**src/rtl/gb_reg_ram_responder_if.sv**
```systemverilog
// Ghostbus link between one host and one responder.
// Latency: none, wires only; read data returns 2 edges after the address.
// Backpressure: none, the host owns the timing and the responder always keeps up.
//
// Signals:
//   gb_addr  host -> responder  word address
//   gb_dout  host -> responder  write data
//   gb_we    host -> responder  write enable, sampled at posedge clk
//   gb_din   responder -> host  read data, zero when the responder is not addressed
interface gb_reg_ram_responder_if #(
    parameter int GB_AW = 12,
    parameter int GB_DW = 32
);
    logic [GB_AW-1:0] gb_addr;
    logic [GB_DW-1:0] gb_dout;
    logic             gb_we;
    logic [GB_DW-1:0] gb_din;

    modport master (
        output gb_addr,
        output gb_dout,
        output gb_we,
        input  gb_din
    );

    modport slave (
        input  gb_addr,
        input  gb_dout,
        input  gb_we,
        output gb_din
    );
endinterface

```
**src/rtl/gb_reg_ram_responder.sv**
```systemverilog
// Ghostbus responder: control registers, saturating event counter, ID word and a dual-port RAM.
// Latency: bus read data 2 edges after the address, writes 1 edge; user RAM read 1 edge.
// Backpressure: none; one access per cycle is always accepted, and gb_din is zero outside the window.
//
// Ports:
//   clk, rst        single clock, asynchronous active-high reset
//   gb              ghostbus slave (gb_addr, gb_dout, gb_we in; gb_din out)
//   ctrl_out        control registers, reg k at [k*GB_DW +: GB_DW]
//   event_in        single-cycle pulse counted by the event counter
//   usr_raddr/rdata user-side RAM read port, registered
//   wr_err          sticky bad-write flag, present only when GB_RESP_WRERR_EN is defined
//
// Local map (word offsets from BASE):
//   0x000..NREG-1   control registers, RW
//   0x010           event counter, any write clears
//   0x011           ID word, RO
//   0x012           error register (GB_RESP_WRERR_EN), else reads 0
//   0x100..         RAM, 2^RAM_AW words, read-first
//   elsewhere       reads 0, writes ignored
//
// Optional feature macro: GB_RESP_WRERR_EN.
module gb_reg_ram_responder #(
    parameter int               GB_AW  = 12,
    parameter int               GB_DW  = 32,
    parameter logic [GB_AW-1:0] BASE   = 12'h200,
    parameter int               WIN_AW = 9,
    parameter int               NREG   = 4,
    parameter int               RAM_AW = 6,
    parameter int               CW     = 16
) (
    input  logic                     clk,
    input  logic                     rst,
    gb_reg_ram_responder_if.slave    gb,
    output logic [NREG*GB_DW-1:0]    ctrl_out,
    input  logic                     event_in,
    input  logic [RAM_AW-1:0]        usr_raddr,
    output logic [GB_DW-1:0]         usr_rdata
`ifdef GB_RESP_WRERR_EN
    ,
    output logic                     wr_err
`endif
);

    localparam logic [WIN_AW-1:0] OFF_CNT  = WIN_AW'(12'h010);
    localparam logic [WIN_AW-1:0] OFF_ID   = WIN_AW'(12'h011);
    localparam logic [WIN_AW-1:0] OFF_ERR  = WIN_AW'(12'h012);
    localparam logic [GB_DW-1:0]  ID_WORD  = GB_DW'(32'h6762_7231);
    localparam logic [CW-1:0]     CNT_MAX  = {CW{1'b1}};

    // The RAM sits at offset 0x100; since RAM_AW <= 8 that base is aligned to the
    // RAM size, so the region is simply one "page" of the offset's upper bits.
    localparam int                PAGE_W   = WIN_AW - RAM_AW;
    localparam logic [PAGE_W-1:0] RAM_PAGE = PAGE_W'(256 >> RAM_AW);

    // Offset class carried from stage 1 to stage 2.
    typedef enum logic [1:0] {
        SEL_NONE,
        SEL_REG,
        SEL_RAM
    } sel_e;

    // Stage-1 read state. Register-type data is captured here so a write on the
    // edge before stage 1 is visible, while the RAM data comes from its own port.
    typedef struct packed {
        logic             hit;
        sel_e             sel;
        logic [GB_DW-1:0] dat;
    } s1_t;

    // ------------------------------------------------------------------
    // Decode
    // ------------------------------------------------------------------
    logic              hit;
    logic [WIN_AW-1:0] off;
    logic              ram_hit;
    logic [RAM_AW-1:0] ram_idx;
    logic              wr;
    logic              cnt_clr;

    assign hit     = (gb.gb_addr[GB_AW-1:WIN_AW] == BASE[GB_AW-1:WIN_AW]);
    assign off     = gb.gb_addr[WIN_AW-1:0];
    assign ram_idx = off[RAM_AW-1:0];
    assign ram_hit = (off[WIN_AW-1:RAM_AW] == RAM_PAGE);
    assign wr      = hit & gb.gb_we;
    assign cnt_clr = wr && (off == OFF_CNT);

    // ------------------------------------------------------------------
    // Control registers
    // ------------------------------------------------------------------
    logic [GB_DW-1:0] ctrl_q [NREG];

    always_ff @(posedge clk or posedge rst) begin
        if (rst) begin
            for (int k = 0; k < NREG; k++) begin
                ctrl_q[k] <= '0;
            end
        end else begin
            for (int k = 0; k < NREG; k++) begin
                if (wr && (off == WIN_AW'(k))) begin
                    ctrl_q[k] <= gb.gb_dout;
                end
            end
        end
    end

    for (genvar g = 0; g < NREG; g++) begin : g_ctrl_out
        assign ctrl_out[g*GB_DW +: GB_DW] = ctrl_q[g];
    end

    // ------------------------------------------------------------------
    // Event counter: saturating, write-to-clear. A clear and an event on the
    // same edge leave exactly that one event counted.
    // ------------------------------------------------------------------
    logic [CW-1:0] cnt_q;

    always_ff @(posedge clk or posedge rst) begin
        if (rst) begin
            cnt_q <= '0;
        end else if (cnt_clr) begin
            cnt_q <= event_in ? CW'(1) : '0;
        end else if (event_in && (cnt_q != CNT_MAX)) begin
            cnt_q <= cnt_q + CW'(1);
        end
    end

    // ------------------------------------------------------------------
    // Error register
    // ------------------------------------------------------------------
    logic [GB_DW-1:0] err_word;

`ifdef GB_RESP_WRERR_EN
    logic             err_flag_q;
    logic [GB_AW-1:0] err_addr_q;
    logic             wr_mapped;
    logic             bad_wr;
    logic             err_clr;

    // Writable offsets; everything else in the window (ID included) is a bad write.
    // The error register itself is writable so clearing it never flags an error.
    always_comb begin
        wr_mapped = ram_hit || (off == OFF_CNT) || (off == OFF_ERR);
        for (int k = 0; k < NREG; k++) begin
            if (off == WIN_AW'(k)) begin
                wr_mapped = 1'b1;
            end
        end
    end

    assign bad_wr  = wr && !wr_mapped;
    assign err_clr = wr && (off == OFF_ERR) && gb.gb_dout[0];

    // Only the first offending address is kept; a clear on the same edge as a
    // new error lets the new error win.
    always_ff @(posedge clk or posedge rst) begin
        if (rst) begin
            err_flag_q <= 1'b0;
            err_addr_q <= '0;
        end else begin
            if (err_clr) begin
                err_flag_q <= 1'b0;
                err_addr_q <= '0;
            end
            if (bad_wr && (!err_flag_q || err_clr)) begin
                err_flag_q <= 1'b1;
                err_addr_q <= gb.gb_addr;
            end
        end
    end

    assign wr_err = err_flag_q;

    always_comb begin
        err_word                = '0;
        err_word[0]             = err_flag_q;
        err_word[16 +: GB_AW]   = err_addr_q;
    end
`else
    assign err_word = '0;
`endif

    // ------------------------------------------------------------------
    // Dual-port RAM: bus read/write port plus user read port. Both reads are
    // read-first against a same-edge bus write. Contents are not reset.
    // ------------------------------------------------------------------
    logic [GB_DW-1:0] mem [2**RAM_AW];
    logic [GB_DW-1:0] ram_q;

    always_ff @(posedge clk) begin
        if (wr && ram_hit) begin
            mem[ram_idx] <= gb.gb_dout;
        end
        ram_q <= mem[ram_idx];
    end

    always_ff @(posedge clk or posedge rst) begin
        if (rst) begin
            usr_rdata <= '0;
        end else begin
            usr_rdata <= mem[usr_raddr];
        end
    end

    // ------------------------------------------------------------------
    // Read pipeline
    // ------------------------------------------------------------------
    s1_t s1_d;
    s1_t s1_q;

    always_comb begin
        s1_d.hit = hit;
        s1_d.sel = SEL_NONE;
        s1_d.dat = '0;
        if (hit) begin
            if (ram_hit) begin
                s1_d.sel = SEL_RAM;
            end else if (off == OFF_CNT) begin
                s1_d.sel = SEL_REG;
                s1_d.dat = GB_DW'(cnt_q);
            end else if (off == OFF_ID) begin
                s1_d.sel = SEL_REG;
                s1_d.dat = ID_WORD;
            end else if (off == OFF_ERR) begin
                s1_d.sel = SEL_REG;
                s1_d.dat = err_word;
            end else begin
                for (int k = 0; k < NREG; k++) begin
                    if (off == WIN_AW'(k)) begin
                        s1_d.sel = SEL_REG;
                        s1_d.dat = ctrl_q[k];
                    end
                end
            end
        end
    end

    // Stage 2 forces zero on a miss so parent levels can OR responders together.
    always_ff @(posedge clk or posedge rst) begin
        if (rst) begin
            s1_q      <= '0;
            gb.gb_din <= '0;
        end else begin
            s1_q <= s1_d;
            if (!s1_q.hit) begin
                gb.gb_din <= '0;
            end else begin
                case (s1_q.sel)
                    SEL_REG: gb.gb_din <= s1_q.dat;
                    SEL_RAM: gb.gb_din <= ram_q;
                    default: gb.gb_din <= '0;
                endcase
            end
        end
    end

endmodule

```
**src/flat_wrapper.sv**
```systemverilog
// flat-port wrapper written by rule: the top's interface ports become plain ports
module gb_reg_ram_responder_flat 
#(
    parameter int               GB_AW  = 12,
    parameter int               GB_DW  = 32,
    parameter logic [GB_AW-1:0] BASE   = 12'h200,
    parameter int               WIN_AW = 9,
    parameter int               NREG   = 4,
    parameter int               RAM_AW = 6,
    parameter int               CW     = 16
)
  (clk, rst, ctrl_out, event_in, usr_raddr, usr_rdata, gb_gb_addr, gb_gb_dout, gb_gb_we, gb_gb_din);
  gb_reg_ram_responder_if #(.GB_AW(GB_AW), .GB_DW(GB_DW)) gb_i ();
  input  logic clk;
  input  logic rst;
  output logic [NREG*GB_DW-1:0] ctrl_out;
  input  logic event_in;
  input  logic [RAM_AW-1:0] usr_raddr;
  output logic [GB_DW-1:0] usr_rdata;
  input wire logic [$bits(gb_i.gb_addr)-1:0] gb_gb_addr;
  input wire logic [$bits(gb_i.gb_dout)-1:0] gb_gb_dout;
  input wire logic [$bits(gb_i.gb_we)-1:0] gb_gb_we;
  output wire logic [$bits(gb_i.gb_din)-1:0] gb_gb_din;
  assign gb_i.gb_addr = gb_gb_addr;
  assign gb_i.gb_dout = gb_gb_dout;
  assign gb_i.gb_we = gb_gb_we;
  assign gb_gb_din = gb_i.gb_din;
  gb_reg_ram_responder #(.GB_AW(GB_AW), .GB_DW(GB_DW), .BASE(BASE), .WIN_AW(WIN_AW), .NREG(NREG), .RAM_AW(RAM_AW), .CW(CW)) u_core (.clk(clk), .rst(rst), .gb(gb_i), .ctrl_out(ctrl_out), .event_in(event_in), .usr_raddr(usr_raddr), .usr_rdata(usr_rdata));
endmodule
```
**config.mk**
```make
export PLATFORM = ihp-sg13g2
export DESIGN_NAME = gb_reg_ram_responder_flat
export DESIGN_NICKNAME = d
export VERILOG_FILES = /design/src/rtl/gb_reg_ram_responder_if.sv /design/src/rtl/gb_reg_ram_responder.sv /design/src/flat_wrapper.sv
export SDC_FILE = /design/constraint.sdc
export NUM_CORES = 2
export LEC_CHECK = 0
export BUFFER_PORTS_ARGS = -buffer_cell sg13g2_buf_1
export CAP_MARGIN = 10
export CORE_ASPECT_RATIO = 1.75
export CORE_UTILIZATION = 62
export CTS_CLUSTER_DIAMETER = 40
export DETAILED_ROUTE_END_ITERATION = 10
export GPL_TIMING_DRIVEN = 0
export PLACE_DENSITY = 0.88
export SETUP_SLACK_MARGIN = 0.3
export SYNTH_ARGS = -nofsm -noshare
export SYNTH_HDL_FRONTEND = slang
export SYNTH_SLANG_ARGS = --single-unit
```
**constraint.sdc**
```tcl
create_clock -name clk -period 7.2 [get_ports clk]
set_input_delay 1.08 -clock clk [delete_from_list [all_inputs] [get_ports clk]]
set_output_delay 1.08 -clock clk [all_outputs]
set_load 0.02 [all_outputs]
```
# [After elaboration in Yosys (flattened, before gate mapping)]
# Memories as Yosys holds them, arrays and structs flattened. A register that Yosys moved wholly into a read port is not among the register bits.
# Index checks and enable logic that the tools add are counted.
[totals] register_bits=211 ramBits=2048 inputBits=54 out_inout_bits=192 elab_cells=49 memories=1
[memory_table] name="u_core.mem" depth=64 word_bits=32 rd=2 rd_clocked_by_memory_dff=2 wr=1 line_no="gb_reg_ram_responder.sv:185" source="logic [GB_DW-1:0] mem [2**RAM_AW];"
[op_classes] n_addsub=1 n_eq_ne=11 n_mux=17 n_bitwise=1 reduce_logical=9
[op_table] operator="$mux W34" n=5
[op_table] operator="$mux W33" n=3
[op_table] operator="$mux W32" n=2
[op_table] operator="$pmux W32 S2" n=1
[op_table] operator="$mux W16" n=2
[op_table] operator="$eq A9 B5 Y1 const B" n=3
[op_table] operator="$eq A9 B2 Y1 const B" n=2
[op_table] operator="$add A16 B1 Y16 const B" n=1
[op_table] operator="$ne A16 B16 Y1 const B" n=1
[op_table] operator="$eq A9 B1 Y1 const B" n=1
[op_table] operator="$logic_not A9 Y1" n=1
[op_table] operator="$logic_and A1 B1 Y1" n=7
[op_table] operator="$eq A3 B1 Y1 const B" n=1
[op_table] operator="$eq A3 B3 Y1 const B" n=1
[op_table] operator="$mux W1" n=3
[op_table] operator="$eq A2 B1 Y1 const B" n=1
[op_table] operator="$eq A2 B2 Y1 const B" n=1
[op_table] operator="$mux W2" n=1
[op_table] operator="$reduce_bool A2 Y1" n=1
[op_table] operator="$and A1 B1 Y1" n=1

# [Depth between registers and ports, before layout]
[depth] ltp_word=10 ltp_mapped=11 depth_no_buf=6

# [Least setup slack after synthesis]
# Ideal clock, no wire load.
[synth_path] path_type="input-to-reg" start="input gb_gb_addr[0]" end="register u_core.ram_q[4] (read register of u_core.mem)" setup_ns=0.133 arrival_time_ns=2.084 required_ns=7.067 slack_ns=4.983 path_stages=8 n_path_buf=4 cell_sequence="buf_8 buf_8 buf_4 buf_4 mux4_1 mux2_1 a22oi_1 nand4_1"
[synth_rtl] element="start, declared" line_no="flat_wrapper.sv:20" source="input wire logic [$bits(gb_i.gb_addr)-1:0] gb_gb_addr;"
[synth_rtl] element="end, declared" line_no="gb_reg_ram_responder.sv:186" source="logic [GB_DW-1:0] ram_q;"

==> results.py <==
metrics = {
    "global_routing": {
        "grt_usage_pct": 32.86,
        "gr-total-overflow": 0,
        "antenna_found_initial": 23,
        "grt_pass1_wl_mm": 1320,
        "grt_max_degree": 9,
        "grt_pass1_vias": 93930,
    },
    "power_and_ir_drop": {
        "cellPowerDensity_mw_per_mm2": 126.2,
        "p_total_mw": 33.91,
        "ir_drop_v": 0.003882,
        "p_leak_nw": 8116,
    },
    "detailed_routing": {
        "wl_metal2_mm": 355.1,
        "drt_iter0_drc": 26020,
        "drt.antenna.violating_nets": 0,
        "firstDrtPassIters": 11,
        "wl_mm": 1088,
        "vias": 115400,
        "drc": 1,
        "dr_wl_metal4_mm": 340.3,
        "metal3WireLength_mm": 342.8,
        "drt-vias-per-instance": 9.846,
        "wl_per_cell_um": 92.84,
    },
    "die": {
        "core_mm2": 0.3608,
        "die_area_mm2": 0.4074,
        "num_io_pins": 246,
        "fp.dieH_um": 831.4,
        "taps": 0,
        "floorplan.initialDensity_pct": 62.27,
        "rows": 210,
        "fp.dieW_um": 490.1,
    },
    "clocking": {
        "root_buffer": "buf_16",
        "insertion_delay_ns": 0.59,
        "post-cts-setup-buffers": 0,
        "cts_tree": "built",
        "cts_hold_buffers": 0,
        "h-tree-depth": 6,
        "path_clk_slew_ns": 0.02,
        "clock_sinks": 2323,
        "post_cts_resized": 0,
        "cts_buffers": 396,
        "cts_buffer_depth": 4,
    },
    "timing": {
        "drv_fanout": 8,
        "period_share_pct": 98.40,
        "fmaxAchievable_ghz": 0.1411,
        "setup_viol": 0,
        "finalHoldViolCount": 0,
        "worst_pin_slew_ns": 1.413,
        "skew_ns": 0.08976,
        "period_needed_ns": 7.085,
        "rsz0062_at_grt": "false",
        "fin_setup_tns_ns": 0,
        "slew-limit-headroom_pct": 43.66,
        "slew_viol_final": 0,
    },
    "worst_hold_path": {
        "hold_class": "reg2reg",
        "hold_path_depth": 2,
    },
    "critical_path": {
        "critical_path_required_ns": 7.51,
        "start_kind": "input pin",
        "cp-end-kind": "register",
        "worstPathMaxFanout": 8,
        "reg2reg_depth": 6,
        "crit_type": "in2reg",
        "r2r_slack_ns": 5.22,
        "arrival_ns": 7.40,
    },
    "placement": {
        "place_congestion": 0.7765,
        "portBuffers": 202,
        "dp_hpwl_mm": 860.8,
    },
    "final_layout": {
        "layout_commonest_cell": "mux2_1",
        "final_nets": 11590,
        "syn_to_final_growth_pct": 19.60,
        "fill_cells": 12520,
        "final_cell_mix": "2363 x mux2_1, 2323 x dfrbpq_1, 2080 x tiehi",
        "layout-drive-gt1-share_pct": 10.83,
    },
    "yosys": {
        "syn_area_mm2": 0.2247,
        "synth_cells": 7972,
        "synthDistinctLibCells": 34,
        "syn_area_per_cell_um2": 28.19,
        "yosysWarnings": 1,
        "synth_seq_cells": 2323,
        "yosysSeqAreaShare_pct": 50.65,
    },
    "run_status": {
        "outcome": "finished with violations",
        "violations": "DRC, capacitance limit, fanout limit",
    },
    "flow_run": {
        "max_cap_violations": 16,
    },
}
[Yosys cell counts]
library cell	instances	area [um2]
nand3_1	68	616.9
nor4_2	2	43.55
buf_8	369	8704
inv_1	18	97.98
nor2b_2	2	25.40
buf_1	302	2192
nand2b_1	75	680.4
nand3b_1	6	76.20
and4_1	4	58.06
nand4_1	17	185.1
buf_2	116	1052
a21o_1	14	177.8
mux4_1	1087	41420
o21ai_1	111	1007
nor2_2	52	566.1
tiehi	1	7.258
a221oi_1	60	870.9
mux2_1	2363	42870
xor2_1	12	174.2
buf_16	4	181.4
nor2_1	115	834.6
nor3_1	34	308.4
or2_1	5	45.36
dfrbpq_1	2323	113800
and3_1	8	101.6
nor2b_1	63	571.5
and2_1	58	526.2
buf_4	200	2903
a21oi_1	135	1225
or3_1	1	12.70
nor4_1	5	54.43
nand2_2	5	54.43
nand2_1	115	834.6
a22oi_1	222	2408
[sequential cells by signal, indices dropped and copies added, names as in the netlist]
signal and flops:
u_core.s1_q 35, u_core.ram_q 32, u_core.gb.gb_din 32, u_core.cnt_q 16, u_core.mem 2048, u_core.ctrl_out 128, u_core.usr_rdata 32
[layer usage]
metal,global-route usage [%],share of wire [%],up-vias
Metal2,59.55,33,55440
Metal1,-,-,38800
Metal3,39.16,32,15390
Metal4,36.36,31,5772
Metal5,1.763,4.6,-
[path summary, 6_finish.rpt]
kind,startpoint,endpoint
min in group asynchronous,rst,u_core.usr_rdata[18]
hold reg to reg,u_core.ram_q[30],u_core.gb.gb_din[30]
max in group asynchronous,rst,u_core.ctrl_out[1]
setup reg to reg,u_core.mem[31][26],u_core.usr_rdata[26]
setup / recovery,usr_raddr[1],u_core.usr_rdata[23]
hold / removal,u_core.ram_q[30],u_core.gb.gb_din[30]
[cells by family (layout without fill, tap and decap cells)]
| group | Yosys count | count (layout) | share of synthesized area (%) |
|---|---|---|---|
| simple gates | 635 | 635 | 2.490 |
| mux | 3450 | 3450 | 37.51 |
| flops | 2323 | 2323 | 50.65 |
| other cells | 1 | 2133 | 0.003230 |
| xor+xnor | 12 | 12 | 0.07752 |
| compound gates | 542 | 542 | 2.532 |
| buf+inv | 1009 | 2625 | 6.734 |
[power breakdown]
group / switching, mW / internal [mW]
registers: 0.0441 / 17.6
clock network: 4.56 / 8.82
logic: 1.84 / 1.04
[critical path, cell delays in order]
cell and delay [ns]:
buf_4 0.11, buf_8 0.10, buf_1 0.33, buf_8 0.22, buf_1 0.77, buf_8 0.32
buf_1 0.82, buf_8 0.29, buf_1 0.88, buf_2 0.40, buf_1 0.70, o21ai_1 0.67
a221oi_1 0.35
[area by class of cell]
type	count	area, um2	share of cell area, %
multi-input cells	4639	95760	35.63
diodes	53	288.5	0.1074
tie cells	2080	15100	5.617
clock inverters	85	569.7	0.2120
inverters	18	97.98	0.03646
clock buffers	445	19750	7.349
repair buffers	1086	8339	3.103
flip-flops and latches	2323	113800	42.35
plain buffers	991	15030	5.594
[stage by stage]
stage	util (%)	cell area, um2	instances	worst slack (ns)	hold slack (ns)
final	74.48	268700	11720	0.1149	0.2936
after global routing	74.42	268500	11680	0.9739	0.3020
after CTS	74.39	268400	11670	1.092	0.2851
after detailed placement	68.76	248100	11140	0.4717	0.2804
after global placement	66.86	241300	10250	-0.6844	0.2827
after floorplan	-	239800	10050	1.804	0.2722
(Power assumes the default switching activity.)
